## src/rtl/usrt_pkg.sv

```systemverilog
// Shared definitions for the USRT FIFO link: FSM encodings, line levels
// and the parity helper used by both serializer and deserializer.
package usrt_pkg;

  typedef enum logic [2:0] {
    TX_IDLE   = 3'd0,
    TX_START  = 3'd1,
    TX_DATA   = 3'd2,
    TX_PARITY = 3'd3,
    TX_STOP   = 3'd4
  } tx_state_e;

  typedef enum logic [1:0] {
    RX_IDLE   = 2'd0,
    RX_DATA   = 2'd1,
    RX_PARITY = 2'd2,
    RX_STOP   = 2'd3
  } rx_state_e;

  localparam logic START_BIT = 1'b0;
  localparam logic STOP_BIT  = 1'b1;

  // Even parity over a zero-extended word (unused upper bits must be 0).
  function automatic logic even_parity16(input logic [15:0] d);
    return ^d;
  endfunction

endpackage

```

## src/rtl/usrt_fifo.sv

```systemverilog
// Synchronous first-word fall-through FIFO with extra-MSB pointers.
// A push on a full FIFO is accepted only when a pop happens on the same edge.
module usrt_fifo #(
  parameter int W     = 8,
  parameter int DEPTH = 4
) (
  input  logic         i_clk,
  input  logic         i_rst_n,
  input  logic         i_push,
  input  logic [W-1:0] i_data,
  input  logic         i_pop,
  output logic [W-1:0] o_data,
  output logic         o_full,
  output logic         o_empty
);

  localparam int AW = $clog2(DEPTH);
  localparam int PW = AW + 1;

  logic [PW-1:0] r_wr_ptr;
  logic [PW-1:0] r_rd_ptr;
  logic [W-1:0]  r_mem [DEPTH];
  logic          w_pop_ok;
  logic          w_push_ok;

  assign o_empty   = (r_wr_ptr == r_rd_ptr);
  assign o_full    = (r_wr_ptr[AW] != r_rd_ptr[AW]) &&
                     (r_wr_ptr[AW-1:0] == r_rd_ptr[AW-1:0]);
  assign w_pop_ok  = i_pop && !o_empty;
  assign w_push_ok = i_push && (!o_full || w_pop_ok);
  assign o_data    = o_empty ? '0 : r_mem[r_rd_ptr[AW-1:0]];

  // Pointer advance and storage write; pointers wrap modulo 2*DEPTH.
  always_ff @(posedge i_clk or negedge i_rst_n) begin
    if (!i_rst_n) begin
      r_wr_ptr <= '0;
      r_rd_ptr <= '0;
      for (int i = 0; i < DEPTH; i++) begin
        r_mem[i] <= '0;
      end
    end else begin
      if (w_push_ok) begin
        r_mem[r_wr_ptr[AW-1:0]] <= i_data;
        r_wr_ptr <= r_wr_ptr + 1'b1;
      end
      if (w_pop_ok) begin
        r_rd_ptr <= r_rd_ptr + 1'b1;
      end
    end
  end

endmodule

```

## src/rtl/usrt_fifo_link.sv

```systemverilog
// USRT link: TX FIFO -> serializer -> SO, and (SI or SO loopback) ->
// deserializer -> RX FIFO, with sticky overrun/parity/frame flags.
module usrt_fifo_link
  import usrt_pkg::*;
#(
  parameter int DATA_W    = 8,
  parameter int DEPTH     = 4,
  parameter int PARITY_EN = 1
) (
  input  logic              Clock,
  input  logic              Reset,
  input  logic              load,
  input  logic [DATA_W-1:0] Tx_Data,
  input  logic              SEND,
  input  logic              READ,
  input  logic              LOOP,
  input  logic              SI,
  input  logic              clr_err,
  output logic              SO,
  output logic [DATA_W-1:0] Rx_Data,
  output logic              NINTO,
  output logic              NINTI,
  output logic              tx_full,
  output logic              rx_overrun,
  output logic              parity_err,
  output logic              frame_err
);

  localparam int CNT_W = $clog2(DATA_W);
  localparam logic [CNT_W-1:0] CNT_LAST = CNT_W'(DATA_W - 1);

  // FIFO wiring
  logic [DATA_W-1:0] w_tx_head;
  logic              w_tx_full;
  logic              w_tx_empty;
  logic              w_tx_pop;
  logic              w_rx_push;
  logic              w_rx_full;
  logic              w_rx_empty;

  // Serializer state
  tx_state_e         r_tx_state, w_tx_state_nx;
  logic [CNT_W-1:0]  r_tx_cnt, w_tx_cnt_nx;
  logic [DATA_W-1:0] r_tx_shift, w_tx_shift_nx;
  logic              r_tx_par, w_tx_par_nx;
  logic              r_so, w_so_nx;
  logic [15:0]       w_tx_ext;

  // Deserializer state
  rx_state_e         r_rx_state, w_rx_state_nx;
  logic [CNT_W-1:0]  r_rx_cnt, w_rx_cnt_nx;
  logic [DATA_W-1:0] r_rx_shift, w_rx_shift_nx;
  logic [15:0]       w_rx_ext;
  logic              w_rx_line;
  logic              w_par_set;
  logic              w_frame_set;
  logic              w_ovr_set;

  // Sticky flags
  logic r_rx_overrun;
  logic r_parity_err;
  logic r_frame_err;

  usrt_fifo #(.W(DATA_W), .DEPTH(DEPTH)) u_tx_fifo (
    .i_clk   (Clock),
    .i_rst_n (Reset),
    .i_push  (load),
    .i_data  (Tx_Data),
    .i_pop   (w_tx_pop),
    .o_data  (w_tx_head),
    .o_full  (w_tx_full),
    .o_empty (w_tx_empty)
  );

  usrt_fifo #(.W(DATA_W), .DEPTH(DEPTH)) u_rx_fifo (
    .i_clk   (Clock),
    .i_rst_n (Reset),
    .i_push  (w_rx_push),
    .i_data  (r_rx_shift),
    .i_pop   (READ),
    .o_data  (Rx_Data),
    .o_full  (w_rx_full),
    .o_empty (w_rx_empty)
  );

  assign w_rx_line = LOOP ? r_so : SI;

  // Zero-extend the words fed to the parity helper.
  always_comb begin
    w_tx_ext = '0;
    w_rx_ext = '0;
    w_tx_ext[DATA_W-1:0] = w_tx_head;
    w_rx_ext[DATA_W-1:0] = r_rx_shift;
  end

  // Serializer next state: SO is registered and always carries the bit of
  // the state being entered, so the start bit appears right after the pop.
  always_comb begin
    w_tx_state_nx = r_tx_state;
    w_tx_cnt_nx   = r_tx_cnt;
    w_tx_shift_nx = r_tx_shift;
    w_tx_par_nx   = r_tx_par;
    w_so_nx       = r_so;
    w_tx_pop      = 1'b0;
    case (r_tx_state)
      TX_IDLE, TX_STOP: begin
        if (SEND && !w_tx_empty) begin
          w_tx_state_nx = TX_START;
          w_so_nx       = START_BIT;
          w_tx_pop      = 1'b1;
          w_tx_shift_nx = w_tx_head;
          w_tx_par_nx   = even_parity16(w_tx_ext);
        end else begin
          w_tx_state_nx = TX_IDLE;
          w_so_nx       = STOP_BIT;
        end
      end
      TX_START: begin
        w_tx_state_nx = TX_DATA;
        w_tx_cnt_nx   = '0;
        w_so_nx       = r_tx_shift[0];
        w_tx_shift_nx = r_tx_shift >> 1;
      end
      TX_DATA: begin
        if (r_tx_cnt == CNT_LAST) begin
          if (PARITY_EN != 0) begin
            w_tx_state_nx = TX_PARITY;
            w_so_nx       = r_tx_par;
          end else begin
            w_tx_state_nx = TX_STOP;
            w_so_nx       = STOP_BIT;
          end
        end else begin
          w_tx_cnt_nx   = r_tx_cnt + 1'b1;
          w_so_nx       = r_tx_shift[0];
          w_tx_shift_nx = r_tx_shift >> 1;
        end
      end
      TX_PARITY: begin
        w_tx_state_nx = TX_STOP;
        w_so_nx       = STOP_BIT;
      end
      default: begin
        w_tx_state_nx = TX_IDLE;
        w_so_nx       = STOP_BIT;
      end
    endcase
  end

  // Serializer state register; reset forces the line back to idle high.
  always_ff @(posedge Clock or negedge Reset) begin
    if (!Reset) begin
      r_tx_state <= TX_IDLE;
      r_tx_cnt   <= '0;
      r_tx_shift <= '0;
      r_tx_par   <= 1'b0;
      r_so       <= STOP_BIT;
    end else begin
      r_tx_state <= w_tx_state_nx;
      r_tx_cnt   <= w_tx_cnt_nx;
      r_tx_shift <= w_tx_shift_nx;
      r_tx_par   <= w_tx_par_nx;
      r_so       <= w_so_nx;
    end
  end

  // Deserializer next state and the push/flag-set events it raises.
  always_comb begin
    w_rx_state_nx = r_rx_state;
    w_rx_cnt_nx   = r_rx_cnt;
    w_rx_shift_nx = r_rx_shift;
    w_rx_push     = 1'b0;
    w_par_set     = 1'b0;
    w_frame_set   = 1'b0;
    case (r_rx_state)
      RX_IDLE: begin
        if (w_rx_line == START_BIT) begin
          w_rx_state_nx = RX_DATA;
          w_rx_cnt_nx   = '0;
        end else begin
          w_rx_state_nx = RX_IDLE;
        end
      end
      RX_DATA: begin
        w_rx_shift_nx = {w_rx_line, r_rx_shift[DATA_W-1:1]};
        if (r_rx_cnt == CNT_LAST) begin
          if (PARITY_EN != 0) begin
            w_rx_state_nx = RX_PARITY;
          end else begin
            w_rx_state_nx = RX_STOP;
          end
        end else begin
          w_rx_cnt_nx = r_rx_cnt + 1'b1;
        end
      end
      RX_PARITY: begin
        w_rx_state_nx = RX_STOP;
        w_par_set     = (w_rx_line != even_parity16(w_rx_ext));
      end
      RX_STOP: begin
        w_rx_state_nx = RX_IDLE;
        w_rx_push     = (w_rx_line == STOP_BIT);
        w_frame_set   = (w_rx_line != STOP_BIT);
      end
      default: begin
        w_rx_state_nx = RX_IDLE;
      end
    endcase
  end

  // A completed word is dropped only if the RX FIFO stays full this edge.
  assign w_ovr_set = w_rx_push && w_rx_full && !(READ && !w_rx_empty);

  // Deserializer state register; a frame cut by reset is simply abandoned.
  always_ff @(posedge Clock or negedge Reset) begin
    if (!Reset) begin
      r_rx_state <= RX_IDLE;
      r_rx_cnt   <= '0;
      r_rx_shift <= '0;
    end else begin
      r_rx_state <= w_rx_state_nx;
      r_rx_cnt   <= w_rx_cnt_nx;
      r_rx_shift <= w_rx_shift_nx;
    end
  end

  // Sticky error flags; a set event beats clr_err in the same cycle.
  always_ff @(posedge Clock or negedge Reset) begin
    if (!Reset) begin
      r_rx_overrun <= 1'b0;
      r_parity_err <= 1'b0;
      r_frame_err  <= 1'b0;
    end else begin
      if (w_ovr_set)        r_rx_overrun <= 1'b1;
      else if (clr_err)     r_rx_overrun <= 1'b0;
      if (w_par_set)        r_parity_err <= 1'b1;
      else if (clr_err)     r_parity_err <= 1'b0;
      if (w_frame_set)      r_frame_err  <= 1'b1;
      else if (clr_err)     r_frame_err  <= 1'b0;
    end
  end

  assign SO         = r_so;
  assign NINTO      = !(w_tx_empty && (r_tx_state == TX_IDLE));
  assign NINTI      = w_rx_empty;
  assign tx_full    = w_tx_full;
  assign rx_overrun = r_rx_overrun;
  assign parity_err = r_parity_err;
  assign frame_err  = r_frame_err;

endmodule

```

## config.mk

```make
export PLATFORM = ihp-sg13g2
export DESIGN_NAME = usrt_fifo_link
export DESIGN_NICKNAME = d
export VERILOG_FILES = /design/src/rtl/usrt_pkg.sv /design/src/rtl/usrt_fifo.sv /design/src/rtl/usrt_fifo_link.sv
export SDC_FILE = /design/constraint.sdc
export NUM_CORES = 1
export LEC_CHECK = 0
export BUFFER_PORTS_ARGS = -buffer_cell sg13g2_buf_2
export CORE_MARGIN = 22
export CORE_UTILIZATION = 60
export DETAILED_ROUTE_END_ITERATION = 7
export MAX_ROUTING_LAYER = Metal4
export PLACE_DENSITY = 0.82
export SYNTH_ARGS = -nofsm -noshare
export SYNTH_HDL_FRONTEND = slang
export SYNTH_SLANG_ARGS = --single-unit
```

## constraint.sdc

```tcl
create_clock -name Clock -period 1.5 [get_ports Clock]
set_input_delay 0.225 -clock Clock [delete_from_list [all_inputs] [get_ports Clock]]
set_output_delay 0.225 -clock Clock [all_outputs]
set_load 0.01 [all_outputs]
```

==> flow_results.xml, run 1 <==
<?xml version="1.0" encoding="UTF-8"?>
<metrics>
  <group name="route">
    <metric name="route.antenna.remaining_nets" unit="">0</metric>
    <metric name="detail_route.wirelength" unit="µm">13100</metric>
    <metric name="metal2_length" unit="µm">7200</metric>
    <metric name="route.vias.total" unit="">3044</metric>
    <metric name="drt_first_pass_iters" unit="">4</metric>
    <metric name="routedWlPerCell" unit="µm">28.5</metric>
    <metric name="route.metal3.wl" unit="µm">5740</metric>
    <metric name="dr.first_iter.drc_count" unit="">155</metric>
    <metric name="routed_via_density" unit="">6.62</metric>
    <metric name="top_layer_used" unit="">Metal4</metric>
    <metric name="remaining_drc_errors" unit="">0</metric>
    <metric name="route.metal4.wl" unit="µm">196</metric>
  </group>
  <group name="synthesis">
    <metric name="postSynthNetCount" unit="">418</metric>
    <metric name="synth_area_leaders" unit="">sg13g2_dfrbpq_1 (56%), sg13g2_mux2_1 (15%), sg13g2_mux4_1 (6.5%), sg13g2_xnor2_1 (4.3%), sg13g2_o21ai_1 (2.0%)</metric>
    <metric name="most_instantiated_cells_after_synthesis" unit="">sg13g2_dfrbpq_1 (108), sg13g2_mux2_1 (79), sg13g2_xnor2_1 (28)</metric>
    <metric name="synthesis_warning_total" unit="">1</metric>
    <metric name="synth_sequential_area_ratio" unit="%">56.1</metric>
    <metric name="synth_top_cell_area_share" unit="%">56.1</metric>
    <metric name="cell_with_the_most_instances_after_synthesis" unit="">sg13g2_dfrbpq_1</metric>
    <metric name="syn-instance-count" unit="">402</metric>
    <metric name="yosysUniqueCellTypes" unit="">32</metric>
    <metric name="cell_accounting_for_the_most_synthesized_area" unit="">sg13g2_dfrbpq_1</metric>
    <metric name="ys_ff_latch" unit="">108</metric>
    <metric name="synthFlopType" unit="">sg13g2_dfrbpq_1</metric>
    <metric name="synth.avg_cell_area" unit="µm²">23.5</metric>
    <metric name="mappedNetlistArea" unit="µm²">9440</metric>
  </group>
  <group name="worst_setup_path">
    <metric name="critical-path-slowest-cell" unit="">sg13g2_dfrbpq_2</metric>
    <metric name="crit_path_max_incr_delay" unit="ns">0.23</metric>
    <metric name="arrival" unit="ns">1.16</metric>
    <metric name="worstPathRequired" unit="ns">1.27</metric>
    <metric name="worstPathMaxFanout" unit="">6</metric>
    <metric name="worstSetupStartpointType" unit="">register</metric>
    <metric name="path_delay_family" unit="">simple AND/OR/NAND/NOR gates</metric>
    <metric name="crit_path_cell_trace" unit="">xnor2_1, nand3b_1, or4_1, buf_2</metric>
    <metric name="worst_r2r_startpoint" unit="">u_tx_fifo.r_wr_ptr[1]</metric>
    <metric name="crit_type" unit="">reg -&gt; out</metric>
    <metric name="critical_path_sink_type" unit="">primary output</metric>
    <metric name="sum_of_buffers_and_inverters_on_the_critical_path" unit="">1</metric>
    <metric name="setup.worst_path.start" unit="">u_tx_fifo.r_wr_ptr[1]</metric>
  </group>
  <group name="power_and_ir_drop">
    <metric name="intPower" unit="mW">8.97</metric>
    <metric name="share_comb_of_total_power" unit="%">33.2</metric>
    <metric name="net-switching-power" unit="mW">2.95</metric>
    <metric name="total_power" unit="mW">11.9</metric>
    <metric name="cellLeakagePower" unit="nW">391</metric>
    <metric name="clockPowerShare" unit="%">12.3</metric>
    <metric name="pwr_dens" unit="nW/µm²">1190</metric>
    <metric name="power.switching_fraction" unit="%">24.8</metric>
    <metric name="ir_drop_worst_case_vdd" unit="mV">20.6</metric>
    <metric name="power_frac_seq" unit="%">54.5</metric>
  </group>
  <group name="global_routing">
    <metric name="grt_pass1_wl" unit="µm">21400</metric>
    <metric name="first_global_vias" unit="">3358</metric>
    <metric name="antenna_violations_before_repair" unit="">0</metric>
    <metric name="grt_max_degree" unit="">17</metric>
    <metric name="groute.usage.overall" unit="%">9.01</metric>
    <metric name="global_route.overflow_total" unit="">0</metric>
  </group>
  <group name="floorplan">
    <metric name="start_util" unit="%">62.3</metric>
    <metric name="die_w" unit="µm">169</metric>
    <metric name="floorplan.tapcells" unit="">0</metric>
    <metric name="floorplan.die_area" unit="µm²">28700</metric>
    <metric name="ioPinCount" unit="">31</metric>
    <metric name="std_cell_rows" unit="">32</metric>
    <metric name="core_area" unit="µm²">15200</metric>
    <metric name="die_h" unit="µm">169</metric>
  </group>
  <group name="timing">
    <metric name="timing.final.max_slew_violations" unit="">0</metric>
    <metric name="finalCriticalPeriod" unit="ns">1.39</metric>
    <metric name="clock_skew" unit="ns">0.00314</metric>
    <metric name="final_min_period_over_clock_period" unit="%">92.6</metric>
    <metric name="worst_slew_pin_tran" unit="ns">0.410</metric>
    <metric name="rsz0062_at_grt" unit="">no</metric>
    <metric name="timing.setup.tns" unit="ns">0</metric>
    <metric name="setup_ws" unit="ns">0.111</metric>
    <metric name="setup_viol" unit="">0</metric>
    <metric name="hold_viol" unit="">0</metric>
    <metric name="fin_hold_ws" unit="ns">0.0519</metric>
    <metric name="drv_fanout" unit="">1</metric>
    <metric name="max_freq" unit="MHz">720</metric>
    <metric name="worst_case_headroom_to_the_max_slew_limit" unit="%">83.7</metric>
  </group>
  <group name="placement">
    <metric name="dpl_worst_slack" unit="ns">0.0615</metric>
    <metric name="post-dp-hpwl" unit="µm">9840</metric>
    <metric name="dpl_cell_area" unit="µm²">9600</metric>
    <metric name="gp_congestion" unit="">0.604</metric>
    <metric name="numPortBuffers" unit="">30</metric>
  </group>
  <group name="status">
    <metric name="failed_checks" unit="">fanout limit</metric>
    <metric name="status" unit="">finished, violations left</metric>
  </group>
  <group name="clock_tree">
    <metric name="postCtsHoldBufs" unit="">0</metric>
    <metric name="cts_root_buf" unit="">sg13g2_buf_4</metric>
    <metric name="worst_setup_hold_path_clk_slew" unit="ns">0.04</metric>
    <metric name="cts.htree.levels" unit="">4</metric>
    <metric name="cts_buf_count" unit="">17</metric>
    <metric name="cts_tree" unit="">built</metric>
    <metric name="cts.sink_count" unit="">108</metric>
    <metric name="clk-insertion-delay-late" unit="ns">0.34</metric>
    <metric name="cts.path.max_buffers" unit="">2</metric>
  </group>
  <group name="cells_and_area">
    <metric name="areaGrowthSynthToFinish" unit="%">6.42</metric>
    <metric name="filler_cell_count" unit="">670</metric>
    <metric name="design_area" unit="µm²">10000</metric>
    <metric name="layout-drive-gt1-share" unit="%">14.3</metric>
    <metric name="diodes" unit="">0</metric>
    <metric name="num-nets-final" unit="">474</metric>
  </group>
  <group name="min_path">
    <metric name="hold_path_class" unit="">in -&gt; reg</metric>
    <metric name="worstHoldStart" unit="">clr_err</metric>
  </group>
  <group name="run">
    <metric name="max_cap_violations" unit="">0</metric>
  </group>
</metrics>
-- final timing paths --
kind	to	slack, ns	depth (start not counted)
max	NINTO	0.11	4
min	rx_overrun	0.05	2
max reg2reg	r_tx_shift[6]	0.16	6
min reg2reg	parity_err	0.29	2
max in group asynchronous	u_tx_fifo.r_rd_ptr[0]	0.80	4
min in group asynchronous	u_rx_fifo.r_mem[27]	0.13	1
-- through the flow --
| step | instances | utilization (%) |
|---|---|---|
| global route | 460 | 66.3 |
| detailed placement | 438 | 63.4 |
| floorplan | 402 | - |
| global placement | 437 | 63.3 |
| finish | 460 | 66.3 |
| CTS | 459 | 66.1 |
-- area by class of cell --
class | instances | area (µm²) | area share [%]
clock inverter | 4 | 21.8 | 0.217
sequential | 108 | 5300 | 52.7
inverter | 21 | 114 | 1.14
multi-input combinational | 239 | 3580 | 35.7
clock buffer | 17 | 392 | 3.90
timing repair buffer | 71 | 637 | 6.34
-- power groups by stage --
stage	sequential, mW	clock [mW]	combinational [mW]
4_1_cts	6.51	1.50	3.97
5_1_grt	6.64	1.58	4.31
3_3_place_gp	6.50	0	3.81
3_5_place_dp	6.55	0	3.94
6_report	6.50	1.46	3.96
2_1_floorplan	6.17	0	3.54
-- worst reg2reg max path: cells and delay by family (launching register included) --
family | cells | stage delay (ns)
AOI/OAI and AO/OA | 1 | 0.09
muxes | 1 | 0.22
xor gates and xnor gates | 1 | 0.13
DFF | 1 | 0.23
and+or+nand+nor | 2 | 0.32
buffers and inverters | 1 | 0.23
-- cells in the final DEF (no fill, tap or decap), drive strengths merged, types with 6 or more instances in the layout --
cell	instances
a21oi	7
and2	13
and3	7
buf	88
dfrbpq	108
inv	25
mux2	79
mux4	16
nand2	16
nand2b	7
nand3	14
nor2	6
o21ai	21
xnor2	28
-- routing by layer --
metal   up-vias  track usage, %
Metal1     1609               -
Metal2     1403            16.4
Metal3       32            10.2
Metal4        0               0
Metal5        -               -
-- sequential cells by signal, summed over array words and instances, names as in the netlist, 2 cells and up --
signal and flops:
r_tx_shift 8, u_tx_fifo.r_wr_ptr 3, r_rx_shift 8, u_rx_fifo.r_mem 32, u_rx_fifo.r_wr_ptr 3, u_tx_fifo.r_mem 32
r_rx_cnt 3, u_tx_fifo.r_rd_ptr 3, u_rx_fifo.r_rd_ptr 3, r_tx_cnt 3, r_rx_state 2, r_tx_state 3
-- cells by family (layout without fill, tap and decap cells) --
family / Yosys count / after routing / share of synthesized area (%)
xor+xnor: 31 / 31 / 4.77
buf+inv: 55 / 113 / 5.98
simple gates: 77 / 77 / 7.75
mux: 95 / 95 / 21.6
flops: 108 / 108 / 56.1
compound gates: 36 / 36 / 3.79
-- repair_timing --
item	in CTS	in global routing
endpoints found under the setup margin	7	17
setup buffers	0	1
pin swaps	0	1
resized for setup	1	5
Power figures use the tool's default switching activity.
==> inputs of run 2 (changes only) <==
Settings changed: ABC_AREA set to 1, CORE_MARGIN 22 to 25.
==> run 2 against run 1 <==
The run still ends with fanout limit unresolved. Via count is 48% higher. Synthesized cell count is 57% higher. Clock power hardly changed. Highest routed layer unchanged. Routed wire length is 29% higher. Largest power group unchanged.
==> flow_results.xml, run 2 <==
<?xml version="1.0" encoding="UTF-8"?>
<metrics>
  <group name="floorplan">
    <metric name="core_area" unit="µm²">15800</metric>
    <metric name="floorplan.tapcells" unit="">0</metric>
    <metric name="std_cell_rows" unit="">33</metric>
    <metric name="die_h" unit="µm">177</metric>
    <metric name="floorplan.die_area" unit="µm²">31400</metric>
    <metric name="die_w" unit="µm">177</metric>
    <metric name="ioPinCount" unit="">31</metric>
    <metric name="start_util" unit="%">61.5</metric>
  </group>
  <group name="synthesis">
    <metric name="yosysUniqueCellTypes" unit="">23</metric>
    <metric name="syn-instance-count" unit="">631</metric>
    <metric name="postSynthNetCount" unit="">647</metric>
    <metric name="ys_ff_latch" unit="">108</metric>
    <metric name="cell_with_the_most_instances_after_synthesis" unit="">sg13g2_nand2_1</metric>
    <metric name="mappedNetlistArea" unit="µm²">9730</metric>
    <metric name="synth_top_cell_area_share" unit="%">54.4</metric>
    <metric name="synthesis_warning_total" unit="">1</metric>
    <metric name="most_instantiated_cells_after_synthesis" unit="">sg13g2_nand2_1 (127), sg13g2_dfrbpq_1 (108), sg13g2_o21ai_1 (96)</metric>
    <metric name="synth_area_leaders" unit="">sg13g2_dfrbpq_1 (54%), sg13g2_nand2_1 (9.5%), sg13g2_o21ai_1 (9.0%), sg13g2_nor2_1 (5.5%), sg13g2_inv_1 (3.9%)</metric>
    <metric name="cell_accounting_for_the_most_synthesized_area" unit="">sg13g2_dfrbpq_1</metric>
    <metric name="synthFlopType" unit="">sg13g2_dfrbpq_1</metric>
    <metric name="synth.avg_cell_area" unit="µm²">15.4</metric>
    <metric name="synth_sequential_area_ratio" unit="%">54.4</metric>
  </group>
  <group name="clock_tree">
    <metric name="cts.sink_count" unit="">108</metric>
    <metric name="worst_setup_hold_path_clk_slew" unit="ns">0.04</metric>
    <metric name="postCtsHoldBufs" unit="">0</metric>
    <metric name="cts_root_buf" unit="">sg13g2_buf_4</metric>
    <metric name="cts.path.max_buffers" unit="">2</metric>
    <metric name="cts_buf_count" unit="">17</metric>
    <metric name="cts_tree" unit="">built</metric>
    <metric name="cts.htree.levels" unit="">4</metric>
    <metric name="clk-insertion-delay-late" unit="ns">0.34</metric>
  </group>
  <group name="cells_and_area">
    <metric name="largestRegisters" unit="">u_rx_fifo.r_mem (32), u_tx_fifo.r_mem (32)</metric>
    <metric name="mostFrequentLayoutCell" unit="">sg13g2_nand2_1</metric>
    <metric name="layout-drive-gt1-share" unit="%">12.4</metric>
    <metric name="final_cell_mix" unit="">sg13g2_nand2_1 (126), sg13g2_dfrbpq_1 (102), sg13g2_o21ai_1 (96)</metric>
    <metric name="filler_cell_count" unit="">776</metric>
    <metric name="diodes" unit="">0</metric>
    <metric name="areaGrowthSynthToFinish" unit="%">11.6</metric>
    <metric name="num-nets-final" unit="">749</metric>
    <metric name="seqCellArea" unit="µm²">5300</metric>
    <metric name="design_area" unit="µm²">10900</metric>
    <metric name="multiInputGateArea" unit="µm²">3730</metric>
  </group>
  <group name="min_path">
    <metric name="hold_path_class" unit="">in -&gt; reg</metric>
  </group>
  <group name="global_routing">
    <metric name="global_route.overflow_total" unit="">0</metric>
    <metric name="grt_max_degree" unit="">17</metric>
    <metric name="grt_pass1_wl" unit="µm">27000</metric>
    <metric name="antenna_violations_before_repair" unit="">0</metric>
    <metric name="groute.usage.overall" unit="%">10.1</metric>
    <metric name="first_global_vias" unit="">4416</metric>
  </group>
  <group name="route">
    <metric name="route.vias.total" unit="">4514</metric>
    <metric name="routedWlPerCell" unit="µm">23.0</metric>
    <metric name="routed_via_density" unit="">6.14</metric>
    <metric name="metal2_length" unit="µm">9430</metric>
    <metric name="route.antenna.remaining_nets" unit="">0</metric>
    <metric name="route.metal3.wl" unit="µm">6810</metric>
    <metric name="detail_route.wirelength" unit="µm">16900</metric>
    <metric name="route.metal4.wl" unit="µm">663</metric>
    <metric name="dr.first_iter.drc_count" unit="">289</metric>
    <metric name="drt_first_pass_iters" unit="">5</metric>
    <metric name="remaining_drc_errors" unit="">0</metric>
    <metric name="top_layer_used" unit="">Metal4</metric>
  </group>
  <group name="placement">
    <metric name="dpl_cell_area" unit="µm²">10200</metric>
    <metric name="numPortBuffers" unit="">30</metric>
    <metric name="post-dp-hpwl" unit="µm">12800</metric>
    <metric name="gp_congestion" unit="">0.607</metric>
  </group>
  <group name="timing">
    <metric name="timing.setup.tns" unit="ns">0</metric>
    <metric name="hold_viol" unit="">0</metric>
    <metric name="rsz0062_at_grt" unit="">yes</metric>
    <metric name="max_freq" unit="MHz">703</metric>
    <metric name="clock_skew" unit="ns">0.00583</metric>
    <metric name="worst_case_headroom_to_the_max_slew_limit" unit="%">89.4</metric>
    <metric name="worst_slew_pin_tran" unit="ns">0.265</metric>
    <metric name="final_min_period_over_clock_period" unit="%">94.8</metric>
    <metric name="timing.final.max_slew_violations" unit="">0</metric>
    <metric name="finalCriticalPeriod" unit="ns">1.42</metric>
    <metric name="setup_viol" unit="">0</metric>
    <metric name="drv_fanout" unit="">1</metric>
  </group>
  <group name="worst_setup_path">
    <metric name="sum_of_buffers_and_inverters_on_the_critical_path" unit="">4</metric>
    <metric name="arrival" unit="ns">1.20</metric>
    <metric name="crit_path_cell_trace" unit="">buf_1, xor2_1, nor2_1, nand2b_1, inv_2, buf_8, nor2_1, buf_2</metric>
    <metric name="worstPathRequired" unit="ns">1.27</metric>
    <metric name="path_delay_family" unit="">buffers and inverters</metric>
    <metric name="crit_path_max_incr_delay" unit="ns">0.19</metric>
    <metric name="critical_path_sink_type" unit="">primary output</metric>
    <metric name="critPathMostFrequentCell" unit="">sg13g2_nor2_1</metric>
    <metric name="worstPathMaxFanout" unit="">8</metric>
    <metric name="critical-path-slowest-cell" unit="">sg13g2_dfrbpq_2</metric>
    <metric name="worstSetupStartpointType" unit="">register</metric>
    <metric name="crit_type" unit="">reg -&gt; out</metric>
  </group>
  <group name="run">
    <metric name="max_cap_violations" unit="">0</metric>
  </group>
  <group name="status">
    <metric name="failed_checks" unit="">fanout limit</metric>
    <metric name="status" unit="">finished, violations left</metric>
  </group>
  <group name="power_and_ir_drop">
    <metric name="pwr_dens" unit="nW/µm²">1120</metric>
    <metric name="cellLeakagePower" unit="nW">370</metric>
    <metric name="ir_drop_worst_case_vdd" unit="mV">29.8</metric>
  </group>
</metrics>
[run 2: cell type report]
class / instances / share of cell area (%)
inverters: 71 / 3.64
clock buffers: 17 / 3.61
multi-input cells: 425 / 34.4
flip-flops and latches: 108 / 48.8
repair buffers: 110 / 9.33
clock inverters: 4 / 0.201
[run 2: through the flow]
step	power, mW	setup slack [ns]	util (%)	std cells	hold WS (ns)
5_1_grt	12.9	-0.0356	68.7	735	0.00293
3_5_place_dp	10.3	0.0732	64.4	700	0.269
6_report	12.2	0.0773	68.7	735	0.0411
2_1_floorplan	9.16	0.224	-	631	0.260
4_1_cts	11.8	0.000353	67.1	721	0.0345
3_3_place_gp	10.0	0.142	64.4	700	0.271
[run 2: what timing repair did]
action | 4_1_cts | 5_1_grt
resized for setup | 9 | 25
endpoints found under the setup margin | 9 | 13
setup buffers | 0 | 14
pin swaps | 1 | 8
[run 2: kinds of logic (layout without fill, tap and decap cells)]
group / after synthesis / after routing / synth area share [%]
buffers and inverters: 98 / 202 / 7.40
AO/OA/AOI/OAI: 131 / 131 / 12.8
flip-flops: 108 / 108 / 54.4
XOR/XNOR: 27 / 27 / 4.03
AND/OR/NAND/NOR: 267 / 267 / 21.3
[run 2: final timing paths]
path,to,start,cells past startpoint,slack (ns)
min reg2reg,SO,r_tx_par,1,0.28
min,rx_overrun,clr_err,2,0.04
min in group asynchronous,u_tx_fifo.r_mem[23],Reset,1,0.13
max reg2reg,u_rx_fifo.r_mem[2],SO,9,0.11
max,Rx_Data[6],u_rx_fifo.r_rd_ptr[0],8,0.08
max in group asynchronous,u_rx_fifo.r_mem[18],Reset,3,0.89
[run 2: metal layers]
layer   vias up  GRT usage (%)
Metal3      136           10.7
Metal1     2307              -
Metal5        -              -
Metal4        0         0.0715
Metal2     2071           19.5
[run 2: power by group]
part	switching (mW)	internal (mW)	total [mW]
logic	2.63	1.87	4.50
clock network	0.679	0.814	1.49
registers	0.498	5.68	6.18
total	3.81	8.36	12.2
==> inputs of run 3 (changes only) <==
Settings changed: ABC_AREA 1 to not set, CORE_UTILIZATION 60 to 28, PLACE_DENSITY 0.82 to not set, SKIP_CTS_REPAIR_TIMING set to 1.
==> run 3 against run 2 <==
The run still ends with fanout limit unresolved. Maximum frequency rose by 3.2%. Cell area is 4.4% lower. Register-to-register slack better by 0.07 ns. Die area up 73%. Count of clock-buffer cells in the layout stayed put. Via count shrank 35%. Critical path type unchanged. Largest cell class unchanged.
==> flow_results.xml, run 3 (synthesized netlist as in run 1, its figures left out) <==
<?xml version="1.0" encoding="UTF-8"?>
<metrics>
  <group name="timing">
    <metric name="timing.final.max_slew_violations" unit="">0</metric>
    <metric name="final_min_period_over_clock_period" unit="%">91.9</metric>
    <metric name="max_freq" unit="MHz">726</metric>
    <metric name="finalCriticalPeriod" unit="ns">1.38</metric>
    <metric name="rsz0062_at_grt" unit="">no</metric>
    <metric name="worst_slew_pin_tran" unit="ns">0.381</metric>
    <metric name="hold_viol" unit="">0</metric>
    <metric name="timing.setup.tns" unit="ns">0</metric>
    <metric name="worst_case_headroom_to_the_max_slew_limit" unit="%">84.8</metric>
    <metric name="setup_viol" unit="">0</metric>
    <metric name="clock_skew" unit="ns">0.0101</metric>
    <metric name="drv_fanout" unit="">1</metric>
  </group>
  <group name="route">
    <metric name="dr.first_iter.drc_count" unit="">57</metric>
    <metric name="remaining_drc_errors" unit="">0</metric>
    <metric name="route.antenna.remaining_nets" unit="">0</metric>
    <metric name="route.vias.total" unit="">2933</metric>
    <metric name="routedWlPerCell" unit="µm">30.4</metric>
    <metric name="drt_first_pass_iters" unit="">4</metric>
    <metric name="routed_via_density" unit="">6.39</metric>
    <metric name="detail_route.wirelength" unit="µm">14000</metric>
  </group>
  <group name="floorplan">
    <metric name="floorplan.die_area" unit="µm²">54600</metric>
    <metric name="die_h" unit="µm">234</metric>
    <metric name="ioPinCount" unit="">31</metric>
    <metric name="core_area" unit="µm²">33200</metric>
    <metric name="die_w" unit="µm">234</metric>
    <metric name="std_cell_rows" unit="">48</metric>
    <metric name="start_util" unit="%">28.4</metric>
    <metric name="floorplan.tapcells" unit="">0</metric>
  </group>
  <group name="cells_and_area">
    <metric name="areaGrowthSynthToFinish" unit="%">9.96</metric>
    <metric name="design_area" unit="µm²">10400</metric>
    <metric name="largestRegisters" unit="">u_rx_fifo.r_mem (32), u_tx_fifo.r_mem (32)</metric>
    <metric name="finish.utilization" unit="%">31.3</metric>
    <metric name="diodes" unit="">0</metric>
    <metric name="finalNonFillerCells" unit="">459</metric>
    <metric name="num-nets-final" unit="">473</metric>
    <metric name="layout-drive-gt1-share" unit="%">13.9</metric>
    <metric name="final_cell_mix" unit="">sg13g2_dfrbpq_1 (108), sg13g2_mux2_1 (79), sg13g2_buf_2 (36)</metric>
    <metric name="mostFrequentLayoutCell" unit="">sg13g2_dfrbpq_1</metric>
  </group>
  <group name="worst_setup_path">
    <metric name="worstPathRequired" unit="ns">1.27</metric>
    <metric name="r2r_setup_slack" unit="ns">0.18</metric>
    <metric name="worstSetupStartpointType" unit="">register</metric>
    <metric name="arrival" unit="ns">1.15</metric>
    <metric name="critical_path_sink_type" unit="">primary output</metric>
    <metric name="setup.worst_path.start" unit="">u_rx_fifo.r_rd_ptr[1]</metric>
    <metric name="worstPathMaxFanout" unit="">6</metric>
    <metric name="crit_type" unit="">reg -&gt; out</metric>
    <metric name="worst_r2r_startpoint" unit="">u_rx_fifo.r_wr_ptr[0]</metric>
  </group>
  <group name="global_routing">
    <metric name="groute.usage.overall" unit="%">5.01</metric>
    <metric name="grt_pass1_wl" unit="µm">22500</metric>
    <metric name="grt_max_degree" unit="">17</metric>
    <metric name="antenna_violations_before_repair" unit="">0</metric>
    <metric name="first_global_vias" unit="">3331</metric>
    <metric name="global_route.overflow_total" unit="">0</metric>
  </group>
  <group name="placement">
    <metric name="dpl_cell_area" unit="µm²">9580</metric>
    <metric name="place.detailed.instances" unit="">437</metric>
    <metric name="post-dp-hpwl" unit="µm">10400</metric>
    <metric name="gp_congestion" unit="">0.583</metric>
    <metric name="numPortBuffers" unit="">30</metric>
  </group>
  <group name="power_and_ir_drop">
    <metric name="cellLeakagePower" unit="nW">1500</metric>
    <metric name="ir_drop_worst_case_vdd" unit="mV">11.7</metric>
    <metric name="pwr_dens" unit="nW/µm²">1240</metric>
    <metric name="total_power" unit="mW">12.9</metric>
  </group>
  <group name="min_path">
    <metric name="worstHoldStart" unit="">clr_err</metric>
    <metric name="hold_path_class" unit="">in -&gt; reg</metric>
  </group>
  <group name="run">
    <metric name="max_cap_violations" unit="">0</metric>
  </group>
  <group name="clock_tree">
    <metric name="cts.sink_count" unit="">108</metric>
    <metric name="clk-insertion-delay-late" unit="ns">0.30</metric>
    <metric name="cts.htree.levels" unit="">4</metric>
    <metric name="cts_root_buf" unit="">sg13g2_buf_8</metric>
    <metric name="cts.path.max_buffers" unit="">2</metric>
    <metric name="cts_buf_count" unit="">17</metric>
    <metric name="worst_setup_hold_path_clk_slew" unit="ns">0.03</metric>
    <metric name="cts_tree" unit="">built</metric>
  </group>
  <group name="status">
    <metric name="failed_checks" unit="">fanout limit</metric>
    <metric name="status" unit="">finished, violations left</metric>
  </group>
</metrics>
## run 3: final cells by class
cell class	instances	area (µm²)
clock buffer	17	749
clock inverter	4	21.8
fill	2097	22800
inverter	21	114
multi-input combinational	239	3580
sequential	108	5290
timing repair buffer	70	619
## run 3: final timing paths
| path | to | depth (start not counted) |
|---|---|---|
| max reg2reg | u_rx_fifo.r_mem[12] | 5 |
| min | rx_overrun | 2 |
| max | Rx_Data[6] | 5 |
| max in group asynchronous | u_rx_fifo.r_mem[9] | 3 |
| min reg2reg | u_rx_fifo.r_wr_ptr[2] | 1 |
| min in group asynchronous | r_tx_par | 1 |
## run 3: worst max-delay path, stage by stage (launching register included)
cell,delay [ns]
sg13g2_dfrbpq_1,0.19
sg13g2_buf_1,0.15
sg13g2_buf_4,0.17
sg13g2_mux4_1,0.16
sg13g2_and2_1,0.09
sg13g2_buf_2,0.09
## run 3: routing by layer
| metal | global-route usage [%] | wire (µm) |
|---|---|---|
| Metal2 | 8.86 | 7800 |
| Metal3 | 5.93 | 6130 |
| Metal4 | 0 | 43 |
| Metal5 | - | 0 |
## run 3: power breakdown
| group | switching (mW) | internal [mW] |
|---|---|---|
| Clock | 0.804 | 1.60 |
| Sequential | 0.652 | 5.82 |
| Combinational | 1.63 | 2.34 |
| Total | 3.08 | 9.77 |
## run 3: metrics by stage
| step | setup slack (ns) | hold slack, ns |
|---|---|---|
| floorplan | 0.387 | 0.259 |
| finish | 0.122 | 0.0856 |
| CTS | -0.0913 | 0.0654 |
| global route | 0.00772 | 0.0410 |
| detailed placement | 0.124 | 0.282 |
| global placement | 0.169 | 0.275 |
